File: config.mk
export PLATFORM = asap7
export DESIGN_NAME = divider_arbiter
export DESIGN_NICKNAME = d
export VERILOG_FILES = /design/src/rtl/divider_arbiter.sv
export SDC_FILE = /design/constraint.sdc
export NUM_CORES = 1
export LEC_CHECK = 0
export BUFFER_PORTS_ARGS = -buffer_cell BUFx4_ASAP7_75t_R
export CORE_MARGIN = 1.2
export CORE_UTILIZATION = 56
export CORNER = WC
export CTS_BUF_LIST = BUFx8_ASAP7_75t_R
export DETAILED_ROUTE_END_ITERATION = 10
export PLACE_DENSITY_LB_ADDON = 0.2
export REMOVE_ABC_BUFFERS = 1
export SETUP_SLACK_MARGIN = 20.0
export SYNTH_ARGS = -nofsm -noshare
export SYNTH_HDL_FRONTEND = slang
export SYNTH_SLANG_ARGS = --single-unit
File: constraint.sdc
# times in ps, capacitances in fF
create_clock -name clk -period 490 [get_ports clk]
set_clock_uncertainty 10 [all_clocks]
set_input_delay 73.5 -clock clk [delete_from_list [all_inputs] [get_ports clk]]
set_output_delay 73.5 -clock clk [all_outputs]
set_load 3 [all_outputs]
File: src/rtl/divider_arbiter.sv
// Round-robin front end that shares one sequential divider core between two
// requesters, trapping divide-by-zero locally and guarding the core with a watchdog.
module divider_arbiter #(
  parameter int W       = 4,
  parameter int TIMEOUT = 64
) (
  input  logic         clk,
  input  logic         resetp,
  input  logic         req0,
  input  logic         req1,
  input  logic [W-1:0] dvnd0,
  input  logic [W-1:0] dvnd1,
  input  logic [W-1:0] dvsr0,
  input  logic [W-1:0] dvsr1,
  output logic         ack0,
  output logic         ack1,
  output logic         rsp_valid0,
  output logic         rsp_valid1,
  input  logic         rsp_ready0,
  input  logic         rsp_ready1,
  output logic [W-1:0] rsp_quotient,
  output logic [W-1:0] rsp_remainder,
  output logic         rsp_err,
  output logic         core_go,
  output logic [W-1:0] core_dividend,
  output logic [W-1:0] core_divisor,
  input  logic         core_done,
  input  logic [W-1:0] core_quotient,
  input  logic [W-1:0] core_remainder
);

  localparam int CW = $clog2(TIMEOUT + 1);

  typedef enum logic [1:0] {IDLE, ISSUE, WAIT, RESP} state_t;

  state_t         state_reg, state_next;
  logic           owner_reg, owner_next;
  logic           last_reg, last_next;
  logic [CW-1:0]  cnt_reg, cnt_next;
  logic           ack0_reg, ack0_next, ack1_reg, ack1_next;
  logic           valid0_reg, valid0_next, valid1_reg, valid1_next;
  logic           err_reg, err_next;
  logic           go_reg, go_next;
  logic [W-1:0]   quo_reg, quo_next, rem_reg, rem_next;
  logic [W-1:0]   dvnd_reg, dvnd_next, dvsr_reg, dvsr_next;

  logic           grant;
  logic [W-1:0]   sel_dvnd, sel_dvsr;

  // With both requesting, the one that was not served last wins.
  assign grant    = (req0 && req1) ? !last_reg : req1;
  assign sel_dvnd = grant ? dvnd1 : dvnd0;
  assign sel_dvsr = grant ? dvsr1 : dvsr0;

  always_ff @(posedge clk) begin
    if (resetp) begin
      state_reg  <= IDLE;
      owner_reg  <= 1'b0;
      last_reg   <= 1'b1;
      cnt_reg    <= '0;
      ack0_reg   <= 1'b0;
      ack1_reg   <= 1'b0;
      valid0_reg <= 1'b0;
      valid1_reg <= 1'b0;
      err_reg    <= 1'b0;
      go_reg     <= 1'b0;
      quo_reg    <= '0;
      rem_reg    <= '0;
      dvnd_reg   <= '0;
      dvsr_reg   <= '0;
    end else begin
      state_reg  <= state_next;
      owner_reg  <= owner_next;
      last_reg   <= last_next;
      cnt_reg    <= cnt_next;
      ack0_reg   <= ack0_next;
      ack1_reg   <= ack1_next;
      valid0_reg <= valid0_next;
      valid1_reg <= valid1_next;
      err_reg    <= err_next;
      go_reg     <= go_next;
      quo_reg    <= quo_next;
      rem_reg    <= rem_next;
      dvnd_reg   <= dvnd_next;
      dvsr_reg   <= dvsr_next;
    end
  end

  always_comb begin
    state_next  = state_reg;
    owner_next  = owner_reg;
    last_next   = last_reg;
    cnt_next    = cnt_reg;
    ack0_next   = 1'b0;
    ack1_next   = 1'b0;
    go_next     = 1'b0;
    valid0_next = valid0_reg;
    valid1_next = valid1_reg;
    err_next    = err_reg;
    quo_next    = quo_reg;
    rem_next    = rem_reg;
    dvnd_next   = dvnd_reg;
    dvsr_next   = dvsr_reg;
    case (state_reg)
      IDLE: begin
        if (req0 || req1) begin
          owner_next = grant;
          ack0_next  = !grant;
          ack1_next  = grant;
          if (sel_dvsr == '0) begin
            // Zero divisor never reaches the core; answer immediately.
            state_next  = RESP;
            err_next    = 1'b1;
            quo_next    = '1;
            rem_next    = sel_dvnd;
            valid0_next = !grant;
            valid1_next = grant;
          end else begin
            state_next = ISSUE;
            dvnd_next  = sel_dvnd;
            dvsr_next  = sel_dvsr;
            go_next    = 1'b1;
          end
        end
      end
      ISSUE: begin
        cnt_next   = '0;
        state_next = WAIT;
      end
      WAIT: begin
        if (core_done) begin
          quo_next    = core_quotient;
          rem_next    = core_remainder;
          err_next    = 1'b0;
          valid0_next = !owner_reg;
          valid1_next = owner_reg;
          state_next  = RESP;
        end else if (cnt_reg == CW'(TIMEOUT - 1)) begin
          quo_next    = '0;
          rem_next    = '0;
          err_next    = 1'b1;
          valid0_next = !owner_reg;
          valid1_next = owner_reg;
          state_next  = RESP;
        end else begin
          cnt_next = cnt_reg + 1'b1;
        end
      end
      RESP: begin
        valid0_next = !owner_reg;
        valid1_next = owner_reg;
        if (owner_reg ? rsp_ready1 : rsp_ready0) begin
          last_next   = owner_reg;
          valid0_next = 1'b0;
          valid1_next = 1'b0;
          state_next  = IDLE;
        end
      end
      default: state_next = IDLE;
    endcase
  end

  assign ack0          = ack0_reg;
  assign ack1          = ack1_reg;
  assign rsp_valid0    = valid0_reg;
  assign rsp_valid1    = valid1_reg;
  assign rsp_quotient  = quo_reg;
  assign rsp_remainder = rem_reg;
  assign rsp_err       = err_reg;
  assign core_go       = go_reg;
  assign core_dividend = dvnd_reg;
  assign core_divisor  = dvsr_reg;

endmodule
# Yosys cells after proc, flatten, opt, wreduce, memory -nomap -nowiden
# Cells that the tools add are included.
[totals]
reg_bits = 33
word_cells = 86
output_inout_bits = 22
input_bits = 31
[op_classes]
bitwise_logic = 3
addsub = 1
reduce_logical = 18
n_eq_ne = 10
mux = 40
[ops]
columns = ["operator", "n"]
rows = [
  ["4-bit two-way mux", 9],
  ["1-bit two-way mux", 17],
  ["4-bit one-hot mux with 2 select lines", 2],
  ["7-bit two-way mux", 2],
  ["7-bit one-hot mux with 2 select lines", 1],
  ["2-bit two-way mux", 5],
  ["2-bit != test, second input constant", 5],
  ["3-bit AND reduction", 3],
  ["2-bit one-hot mux with 4 select lines", 1],
  ["4-bit AND reduction", 2],
  ["7-bit by 1-bit adder with 7-bit output, second input constant", 1],
  ["7-bit by 6-bit == test with 1-bit output, second input constant", 1],
  ["1-bit one-hot mux with 3 select lines", 2],
  ["2-bit == test, second input constant", 2],
  ["4-bit logical NOT", 1],
  ["2-bit AND reduction", 2],
  ["2-bit nonzero test", 2],
  ["1-bit logical NOT", 3],
  ["3-bit != test, second input constant", 1],
  ["1-bit NOT", 3],
  ["3-bit nonzero test", 1],
  ["3-bit OR reduction", 1],
  ["2-bit by 1-bit == test with 1-bit output, second input constant", 1],
  ["2-bit logical NOT", 1],
  ["3 further kinds", 3],
]

# Longest topological paths before layout
# Gate-level depths: netlist (run 1).
[logic_depth]
depth_word = 7
ltp_mapped = 8
mapped_depth_nobuf = 5

# Worst setup path after synthesis (run 1)
# Ideal clock, no wire load.
[synth_timing]
path_type = "register to register"
start = "register state_reg[0]"
end = "register rem_reg[0], in the netlist rsp_remainder[0]"
path_stages_with_launch = 9
slack_ps = 63.9
synth_period_minus_slack_ps = 426.1
path_buffers = 3
setup_time_ps = 26.9
required_time_ps = 453.1
arrival_ps = 389.2
path_cell_list = "DFFHQNx1 -> BUFx12f -> INVx5 -> OR3x2 -> OA211x2 -> BUFx6f -> NAND2x2 -> OA211x2 -> BUFx6f"
[synth_between]
elab_chain_len = 3
elab_cells_between_ends = 8
classes_between = "eq/ne (4); mux (1); reduce/logical (3)"
[synth_lines]
columns = ["element", "line", "text"]
rows = [
  ["from (decl)", "36", "state_t state_reg, state_next;"],
  ["from (signal assigned)", "72", "state_reg <= state_next;"],
  ["2-bit == test / 2-bit logical NOT (equally long branches)", "104", "case (state_reg)"],
  ["3-bit != test (no line), or another cell as far along", "-", ""],
  ["4-bit AND reduction (no line)", "-", ""],
  ["to (signal assigned)", "83", "rem_reg <= rem_next;"],
  ["to (decl)", "44", "logic [W-1:0] quo_reg, quo_next, rem_reg, rem_next;"],
]
# Parallel ways exist; a longest one is shown, timed or not.
# A chain may end at the register's enable or synchronous reset.

# Worst setup path in the final report (run 1)
[layout_timing]
start = "register state_reg[0]"
end = "register rem_reg[2], in the netlist rsp_remainder[2]"
# The elaborated chain is that of the path after synthesis.

==> results of run 1 <==
[cells by family (layout without fill, tap and decap cells)]
logic type	Yosys count	after routing
buffers and inverters	58	104
AO/OA/AOI/OAI	67	67
AND/OR/NAND/NOR	68	68
flip-flops	33	33
[worst max path at each step]
stage,start,to,slack (ps),depth (start not counted)
2_1_floorplan,last_reg,core_dividend[0],-15,5
3_3_place_gp,state_reg[0],rsp_remainder[0],68,5
3_5_place_dp,state_reg[0],rsp_remainder[1],68,5
4_1_cts,state_reg[0],rsp_remainder[2],72,5
5_1_grt,state_reg[0],rsp_remainder[2],61,5
6_report,state_reg[0],rsp_remainder[2],70,5
[stage by stage]
stage	cells	setup WS, ps
2_1_floorplan	206	-15.0
3_5_place_dp	314	67.7
4_1_cts	322	72.2
6_report	322	69.8
3_3_place_gp	314	67.6
5_1_grt	322	61.2
[per-layer routing]
layer / global-route usage (%) / share of wire, %
M7: 0 / 0
M6: 0 / 0
M3: 14.7 / 46
M2: 16.1 / 37
M4: 4.18 / 11
M5: 2.87 / 5.2
[layout by cell type, fill, tap and decap left out, types with 2 or more instances in the layout]
master	count
NOR2x1	5
AND3x1	19
AOI211x1	11
AND2x2	4
AO21x1	24
BUFx8	5
AOI21x1	4
BUFx2	6
NAND2x1	19
OA211x2	16
OR2x2	2
INVx1	38
OR3x1	3
OAI21x1	4
DFFHQNx1	33
AND4x1	6
BUFx4	52
OR4x1	3
OA21x2	4
INVx2	2
[worst max-delay path: stages, from the launching register on]
cell and delay [ps]:
DFFHQNx1 118, INVx5 23, OR3x2 70, OA211x2 78
NAND2x2 49, OA211x2 52
[area by class of cell]
class | count | area, um^2
Timing Repair Buffer | 58 | 5.74
Fill cell | 262 | 13.0
Clock inverter | 3 | 0.160
Tap cell | 50 | 1.46
Multi-Input combinational cell | 135 | 14.4
Clock buffer | 5 | 0.875
Sequential cell | 33 | 9.62
Inverter | 38 | 1.72
[power breakdown]
| part | internal (mW) | total [mW] | switching [mW] |
|---|---|---|---|
| Clock | 0.0282 | 0.0497 | 0.0215 |
| Sequential | 0.0794 | 0.0856 | 0.00621 |
| Combinational | 0.0408 | 0.0833 | 0.0422 |
| Total | 0.148 | 0.219 | 0.0699 |
==> metrics.md, run 1 <==
| Metric | Value |
|---|---|
| TritonCTS sink count | `33` |
| Hold_buf cts | `0` |
| Crit-path max FO | `9` |
| Die footprint | `89.4 um^2` |
| R2r endpoint | `rsp_remainder[2]` |
| Worst slew pin tran | `121 ps` |
| Die width | `between 9 and 10 um` |
| Area delta synth->final | `22.0%` |
| Tot Pwr | `between 200 and 250 uW` |
| GRT Residual Overflow | `0` |
| Placed standard-cell area | `33.0 um^2` |
| CP Class | `reg -> reg` |
| XOR/XNOR Fraction of Synth Area | `0%` |
| Pwr/cell area | `6430 nW/um^2` |
| Clock root cell | `BUFx8` |
| Design area | `34.0 um^2` |
| Max Root-Sink Buffers | `2` |
| Hold Crit Start | `resetp` |
| Syn avg cell area | `0.123 um^2` |
| Routed wl M3 | `between 200 and 300 um` |
| PostCTS Resize Cnt | `0` |
| Pin count of the biggest net entering global routing | `16` |
| Reg2reg setup slack | `~70 ps` |
| Main combinational cell family by area after synthesis | `compound AO/OA/AOI/OAI gates` |
| Final GP Congestion | `0.506` |
| FP Rows | `25` |
| HPWL Detailed | `425 um` |
| Unrepaired setup endpoints after global routing | `false` |
| Hold path depth | `2` |
| Synth Warn # | `1` |
| Max reg flops | `7` |
| Min Hold Slack | `roughly 47 ps` |
| Vias post-DR | `2,054` |
| Routed WL | `543 um` |
| Vias per cell | `6.38` |
| # diodes | `0` |
| TritonCTS clock tree | `done` |
| Highest clock rate | `2380 MHz` |
| CP startpoint kind | `flop` |
| Post-synth ARST share | `0%` |
| Hold Crit Endpoint | `state_reg[1]` |
| Setup Buffers After CTS | `0` |
| Post-DR wirelength/cell | `approximately 1.7 um` |
| Status | `finished clean` |
| M4 wire length | `~62 um` |
| Worst Reg-to-Reg Cells | `5` |
| WL M2 | `201 um` |
| CP Data Required Time | `530 ps` |
| Post-synthesis instance total | `226` |
| DRT Pass-1 Iters | `4` |
| Mapped cell area | `27.9 um^2` |
| Most frequent cell after synthesis | `INVx1` |
| Worst skew pair latency | `66 ps` |
| Reg clk slew, reported paths | `21 ps` |
| Top Ports | `53` |
| H-tree depth | `2` |
| IO buf count | `52` |
| Max VDD drop | `1.70 mV` |
| Hold WC Path Type | `in -> reg` |
| Simple-gate share of the synthesized area | `a little under a quarter` |
| Max-slew violations | `0` |
| R2R Path Start | `state_reg[0]` |
| Compound-Gate Fraction of Synth Area | `between 20 and 30%` |
| Starting Density | `59.3%` |
| Fin util | `72.3%` |
| Max Cap Violations | `0` |
| Routed Antenna Nets | `0` |
| Post-synthesis adder-cell area fraction | `0%` |
| Leading area contributor after synthesis | `DFFHQNx1` |
| Share of layout cells above drive strength 1 | `35.7%` |
| Min Tclk post-route | `420 ps` |
| Register area share after synthesis | `34.5%` |
| Post-layout net count | `302` |
| Seq cells post-synth | `33` |
| Final hold viol count | `0` |
| Leakage | `411 nW` |
| Setup tns final | `0 ps` |
| Data arrival time of the critical path | `roughly 460 ps` |
| Final worst-path cycle share | `between 80% and 90%` |
| Post-synth top flop | `DFFHQNx1` |
| DRC | `0` |
| Vias in the first global route | `1,977` |
| Most frequent cells after synthesis | `37 x INVx1, 33 x DFFHQNx1, 24 x AO21x1` |
| Die height | `between 9 and 10 um` |
| CTS buffer count | `5` |
| Cell variety after synth | `32` |
| Slew margin rel. | `approximately 62%` |
| Area fraction of the dominant cell type after synthesis | `about a third` |
| CORE AREA | `47.0 um^2` |
| Final setup violation count | `0` |
| Worst Setup End Kind | `flop` |
| Iter 0 DRT Violations | `37` |
| First-pass GRT wire length | `879 um` |
| Area contributors post-synth | `DFFHQNx1 35%, AO21x1 7.5%, AOI211x1 6.9%` |
| All-Layer GR Usage | `7.74%` |
Note: power is estimated with default switching activity, not from simulation.
==> run 2: changes to the inputs <==
==> constraint.sdc (replaced) <==
# times in ps, capacitances in fF
create_clock -name clk -period 490 [get_ports clk]
set_clock_uncertainty 10 [all_clocks]
set_input_delay 49 -clock clk [delete_from_list [all_inputs] [get_ports clk]]
set_output_delay 49 -clock clk [all_outputs]
set_load 3 [all_outputs]
==> run 2 against run 1 <==
Maximum frequency is 0.96% higher. Worst setup slack better by 4.0 ps. Count of clock-buffer cells in the layout stayed put. Clock power is 8.9% higher. Critical path depth stayed put. Sequential cell count stayed put. Largest power group unchanged. Highest routed layer unchanged. Final area is 0.13% lower.
==> metrics.md, run 2 (synthesis results as in run 1) <==
| Metric | Value |
|---|---|
| CP Class | `reg -> reg` |
| Max Root-Sink Buffers | `2 (unchanged)` |
| Top Ports | `53 (unchanged)` |
| CORE AREA | `47.0 um^2 (unchanged)` |
| TritonCTS clock tree | `done` |
| Unrepaired setup endpoints after global routing | `false` |
| Crit-path max FO | `9 (unchanged)` |
| Tot Pwr | `222 uW (+1.7%)` |
| Final worst-path cycle share | `84.9% (-0.82 points)` |
| Power share of the sequential group | `38.4% (-0.8 points)` |
| Max-slew violations | `0 (unchanged)` |
| Final setup violation count | `0 (unchanged)` |
| GRT Residual Overflow | `0 (unchanged)` |
| Slew margin rel. | `54.0% (-8.3 points)` |
| IO buf count | `52 (unchanged)` |
| Worst skew pair latency | `67 ps (about the same)` |
| Final hold viol count | `0 (unchanged)` |
| H-tree depth | `2 (unchanged)` |
| Worst Setup End Kind | `flop` |
| Leakage | `411 nW (+0.13%)` |
| DRT Pass-1 Iters | `2 (-2)` |
| M4 wire length | `68 um (+9.7%)` |
| Max reg flops | `7 (unchanged)` |
| R2R Path Start | `state_reg[0]` |
| Data arrival time of the critical path | `454 ps (-6 ps)` |
| Hold_buf cts | `0 (unchanged)` |
| Pint | `150 uW (+0.81%)` |
| FF/Latch Area | `9.62 um^2 (unchanged)` |
| Final GP Congestion | `0.526 (+3.9%)` |
| Hold WC Path Type | `in -> reg` |
| HPWL Detailed | `413 um (-2.8%)` |
| Switching fraction of total power | `32.5% (+0.57 points)` |
| CP startpoint kind | `flop` |
| Clk pwr share | `24.4% (+1.7 points)` |
| Reg clk slew, reported paths | `23 ps (+2 ps)` |
| Routed WL | `524 um (-3.5%)` |
| Filler instances | `278 (+6.1%)` |
| Worst slew pin tran | `147 ps (+26.4 ps)` |
| Multi-input gate area | `14.4 um^2 (unchanged)` |
| Hold Crit Start | `resetp` |
| Routed wl M3 | `234 um (-6.8%)` |
| Iter 0 DRT Violations | `22 (-41%)` |
| All-Layer GR Usage | `7.50% (-0.24 points)` |
| Die height | `9.46 um (unchanged)` |
| Share of layout cells above drive strength 1 | `35.6% (-0.11 points)` |
| Pin count of the biggest net entering global routing | `16 (unchanged)` |
| Vias post-DR | `2,030 (-1.2%)` |
| PostCTS Resize Cnt | `0 (unchanged)` |
| # diodes | `0 (unchanged)` |
| Status | `finished clean` |
| Routed Antenna Nets | `0 (unchanged)` |
| Vias per cell | `6.34 (-0.55%)` |
| CP Data Required Time | `528 ps (-2 ps)` |
| Highest clock rate | `2400 MHz (+0.96%)` |
| Min Hold Slack | `20.6 ps (-26.0 ps)` |
| First-pass GRT wire length | `864 um (-1.7%)` |
| Vias in the first global route | `1,981 (+0.20%)` |
| Die footprint | `89.4 um^2 (unchanged)` |
| Starting Density | `59.3% (unchanged)` |
| Post-layout net count | `300 (-0.66%)` |
| DRC | `0 (unchanged)` |
| Setup Buffers After CTS | `0 (unchanged)` |
| Post-DR wirelength/cell | `1.64 um (-2.9%)` |
| FP Rows | `25 (unchanged)` |
| Worst Setup SP | `state_reg[0]` |
| Combinational share of power | `37.2% (-0.9 points)` |
| Most frequent cells in the layout | `52 x BUFx4, 37 x INVx1, 33 x DFFHQNx1` |
| Clock root cell | `BUFx8` |
| Min Tclk post-route | `416 ps (-4.00 ps)` |
| Max Cap Violations | `0 (unchanged)` |
| WL M2 | `191 um (-5.0%)` |
| Area delta synth->final | `21.8%` |
| CTS buffer count | `5 (unchanged)` |
| Die width | `9.46 um (unchanged)` |
| Max VDD drop | `2.11 mV (+24%)` |
| Leading cell type in the layout, fill and taps excluded | `BUFx4` |
| TritonCTS sink count | `33 (unchanged)` |
| P_sw | `72.3 uW (+3.5%)` |
| Pwr/cell area | `6540 nW/um^2 (+1.8%)` |
==> run 2: cell count changes in the layout (fill, tap and decap cells not counted) <==
cell and change:
BUFx2 -2, INVx1 -1, INVx2 -2, INVx3 +1, INVx4 +1, INVx5 +1
==> run 2: cell type report <==
class / instances / area share (%)
Sequential cell: 33 / 28.3
Timing Repair Buffer: 56 / 16.5
Clock inverter: 3 / 0.773
Inverter: 38 / 5.06
Multi-Input combinational cell: 135 / 42.5
Tap cell: 50 / 4.29
Clock buffer: 5 / 2.58
==> run 2: stage by stage <==
| step | instance area, um^2 | util, % | cells | worst slack, ps | setup TNS (ps) |
|---|---|---|---|---|---|
| after global placement | 32.8 | 69.8 | 312 | 75.9 | 0 |
| final | 34.0 | 72.2 | 320 | 73.8 | 0 |
| after detailed placement | 32.8 | 69.8 | 312 | 71.5 | 0 |
| after floorplan | 25.8 | - | 206 | -15.0 | -60.1 |
| after global routing | 34.0 | 72.2 | 320 | 60.0 | 0 |
| after CTS | 34.0 | 72.2 | 320 | 74.0 | 0 |
==> run 2: worst paths after layout <==
| kind | end | slack [ps] | depth (start not counted) |
|---|---|---|---|
| max | rsp_remainder[3] | 74 | 5 |
| min | state_reg[1] | 21 | 2 |
| max reg2reg | rsp_remainder[3] | 74 | 5 |
| min reg2reg | rsp_quotient[3] | 76 | 1 |
==> run 2: routing by layer <==
metal	up-vias	track usage, %	share of wire [%]
M7	-	0	0
M4	29	4.41	13
M5	0	2.92	5.5
M3	117	14.2	45
M6	0	0	0
M2	1030	15.2	36
M1	854	-	-
==> run 2: critical path, stage by stage, from the launching register on <==
cell,delay [ps]
DFFHQNx1,117
INVx5,23
OR3x2,70
OA211x2,77
NAND2x2,47
OA211x2,51
==> run 2: power by group through the flow <==
| stage | sequential (mW) | clock (mW) | combinational, mW |
|---|---|---|---|
| 2_1_floorplan | 0.0877 | 0 | 0.0553 |
| 5_1_grt | 0.0861 | 0.0569 | 0.0873 |
| 6_report | 0.0853 | 0.0541 | 0.0828 |
| 4_1_cts | 0.0854 | 0.0546 | 0.0831 |
| 3_3_place_gp | 0.0874 | 0 | 0.0827 |
| 3_5_place_dp | 0.0875 | 0 | 0.0829 |
==> run 3: changes to the inputs <==
- CORE_UTILIZATION: 56 -> 50
- clock period: 490 -> 365 ps (I/O delays scaled with it)
==> run 3 against run 2 <==
The run now ends with negative setup slack unresolved. Largest cell class unchanged. Sequential cell count is the same. Hold slack lost 1.0 ps. Register-to-register slack lost 86 ps. Maximum frequency grew 10%.
==> metrics.md, run 3 (synthesis results as in run 1) <==
| Metric | Value |
|---|---|
| Status | `complete, but fails checks` |
| Failing checks | `negative setup slack` |
| R2r endpoint | `rsp_quotient[3]` |
| R2R Path Start | `state_reg[0]` |
| Die footprint | `97.4 um^2 (+8.9%)` |
| Die width | `9.87 um (+4.3%)` |
| CP cell instances | `NAND2x1, OR2x2, OA211x2, BUFx6f, AND3x1, AOI211x1` |
| Hold WC Path Type | `in -> reg` |
| Iter 0 DRT Violations | `38 (+73%)` |
| Max Root-Sink Buffers | `2 (unchanged)` |
| Worst skew pair latency | `66 ps (about the same)` |
| WL M2 | `222 um (+16%)` |
| CP startpoint kind | `flop` |
| Reg clk slew, reported paths | `22 ps (-2 ps)` |
| CP Data Required Time | `396 ps (-132 ps)` |
| Max-slew violations | `0 (unchanged)` |
| Vias in the first global route | `2,133 (+7.7%)` |
| H-tree depth | `2 (unchanged)` |
| Routed WL | `545 um (+4.0%)` |
| Worst Reg-to-Reg Cells | `6 (+1)` |
| IO buf count | `52 (unchanged)` |
| Data arrival time of the critical path | `408 ps (-46 ps)` |
| Max VDD drop | `3.03 mV (+43%)` |
| Filler instances | `297 (+6.8%)` |
| All-Layer GR Usage | `7.21% (-0.29 points)` |
| Crit-path max FO | `7 (-2)` |
| Delay-heaviest family, CP | `flip-flops` |
| Final hold viol count | `0 (unchanged)` |
| Max Cap Violations | `0 (unchanged)` |
| FF/Latch Area | `9.62 um^2 (unchanged)` |
| Pin count of the biggest net entering global routing | `15 (-1)` |
| FP Rows | `27 (+8.0%)` |
| Power share of the sequential group | `36.0% (-2.4 points)` |
| Slowest cell on crit path | `DFFHQNx1` |
| Final GP Congestion | `0.542 (+3.0%)` |
| DRT Pass-1 Iters | `4 (+2)` |
| Most frequent cells in the layout | `52 x BUFx4, 38 x INVx1, 33 x DFFHQNx1` |
| Starting Density | `51.7% (-7.6 points)` |
| Post-DR wirelength/cell | `1.53 um (-6.8%)` |
| Unrepaired setup endpoints after global routing | `true` |
| Setup tns final | `-71.8 ps (-71.8 ps)` |
| Post-layout net count | `334 (+11%)` |
| Share of layout cells above drive strength 1 | `42.2% (+6.7 points)` |
| Worst Setup End Kind | `flop` |
| Multi-input gate area | `14.6 um^2 (+1.0%)` |
| Worst Setup SP | `state_reg[0]` |
| CP Buf/Inv Count | `1 (unchanged)` |
| HPWL Detailed | `445 um (+7.6%)` |
| Min Hold Slack | `19.5 ps (-1.03 ps)` |
| Placed standard-cell area | `35.2 um^2 (+7.1%)` |
| TritonCTS sink count | `33 (unchanged)` |
| Tot Pwr | `315 uW (+42%)` |
| Reg2reg setup slack | `-12 ps (-86 ps)` |
| M4 wire length | `57 um (-16%)` |
| Leakage | `461 nW (+12%)` |
| GRT Residual Overflow | `0 (unchanged)` |
| TritonCTS clock tree | `done` |
| DRC | `0 (unchanged)` |
| Worst slew pin tran | `118 ps (-29.2 ps)` |
| Switching fraction of total power | `30.9% (-1.7 points)` |
| Clock root cell | `BUFx8` |
| Combinational share of power | `40.9% (+3.7 points)` |
| Place WS | `-15.4 ps (-86.9 ps)` |
| Pwr/cell area | `8540 nW/um^2 (+31%)` |
| Die height | `9.87 um (+4.3%)` |
| Post-route setup slack | `-12.2 ps (-85.9 ps)` |
| Design area | `36.9 um^2 (+8.7%)` |
| Vias per cell | `6.24 (-1.6%)` |
| Highest clock rate | `2650 MHz (+10%)` |
| Pint | `218 uW (+46%)` |
| Routed Antenna Nets | `0 (unchanged)` |
| CP Capture Point | `rsp_quotient[3]` |
| Delay of the slowest cell on the worst path | `110 ps (-7 ps)` |
| Vias post-DR | `2,228 (+9.8%)` |
| Slew margin rel. | `63.1% (+9.1 points)` |
| Leading cell type in the layout, fill and taps excluded | `BUFx4` |
| Routed wl M3 | `246 um (+5.1%)` |
| P_sw | `97.3 uW (+35%)` |
| Crit. path cell count | `6 (+1)` |
| CORE AREA | `53.9 um^2 (+15%)` |
| CTS buffer count | `5 (unchanged)` |
| Max reg flops | `7 (unchanged)` |
| Final worst-path cycle share | `103% (+18 points)` |
| Area delta synth->final | `32.4%` |
| CP Class | `reg -> reg` |
| Top Ports | `53 (unchanged)` |
| Min Tclk post-route | `377 ps (-39.1 ps)` |
| Final setup violation count | `12 (+12)` |
| # diodes | `0 (unchanged)` |
| Clk pwr share | `23.1% (-1.3 points)` |
| First-pass GRT wire length | `934 um (+8.1%)` |
==> run 3: metrics by stage <==
stage / util, % / cells
after floorplan: - / 206
after global placement: 65.2 / 345
final: 68.5 / 357
after detailed placement: 65.2 / 345
after global routing: 68.5 / 357
after CTS: 68.5 / 357
==> run 3: power by group through the flow <==
stage | registers (mW) | logic, mW | clock network [mW]
after floorplan | 0.118 | 0.0741 | 0
after global placement | 0.116 | 0.121 | 0
after detailed placement | 0.116 | 0.122 | 0
after CTS | 0.114 | 0.130 | 0.0729
after global routing | 0.114 | 0.136 | 0.0762
final | 0.113 | 0.129 | 0.0730
==> run 3: worst min path at each step <==
stage | start | end | slack (ps) | cells past startpoint
4_1_cts | rsp_ready0 | last_reg | 19 | 3
6_report | rsp_ready0 | last_reg | 20 | 3
2_1_floorplan | resetp | state_reg[1] | 18 | 1
3_3_place_gp | rsp_err | rsp_err | 76 | 1
5_1_grt | rsp_ready0 | last_reg | 21 | 3
3_5_place_dp | rsp_err | rsp_err | 75 | 1
==> run 3: cell type report <==
type / instances / share of cell area [%]
Multi-Input combinational cell: 136 / 39.5
Timing Repair Buffer: 89 / 22.6
Clock inverter: 1 / 0.118
Sequential cell: 33 / 26.1
Inverter: 38 / 4.66
Clock buffer: 6 / 2.84
Tap cell: 54 / 4.27
==> run 3: per-layer routing <==
metal  part of all wire (%)  global-route usage, %
M7                        0                      0
M6                        0                      0
M5                      3.5                   2.09
M4                       10                   3.54
M3                       45                   13.9
M2                       41                   15.6
==> run 3: repair_timing <==
item                                    4_1_cts  5_1_grt
endpoints found under the setup margin       27       27
setup buffers                                 4        0
hold buffers                                  0        0
endpoints found under the hold margin         0        0
pin swaps                                    13        7
gates cloned                                  1        0
gates resized for setup                       5        0
==> run 3: tightest hold or removal path: stages <==
cell,delay [ps]
BUFx4,29
NAND2x1,12
AO221x1,36
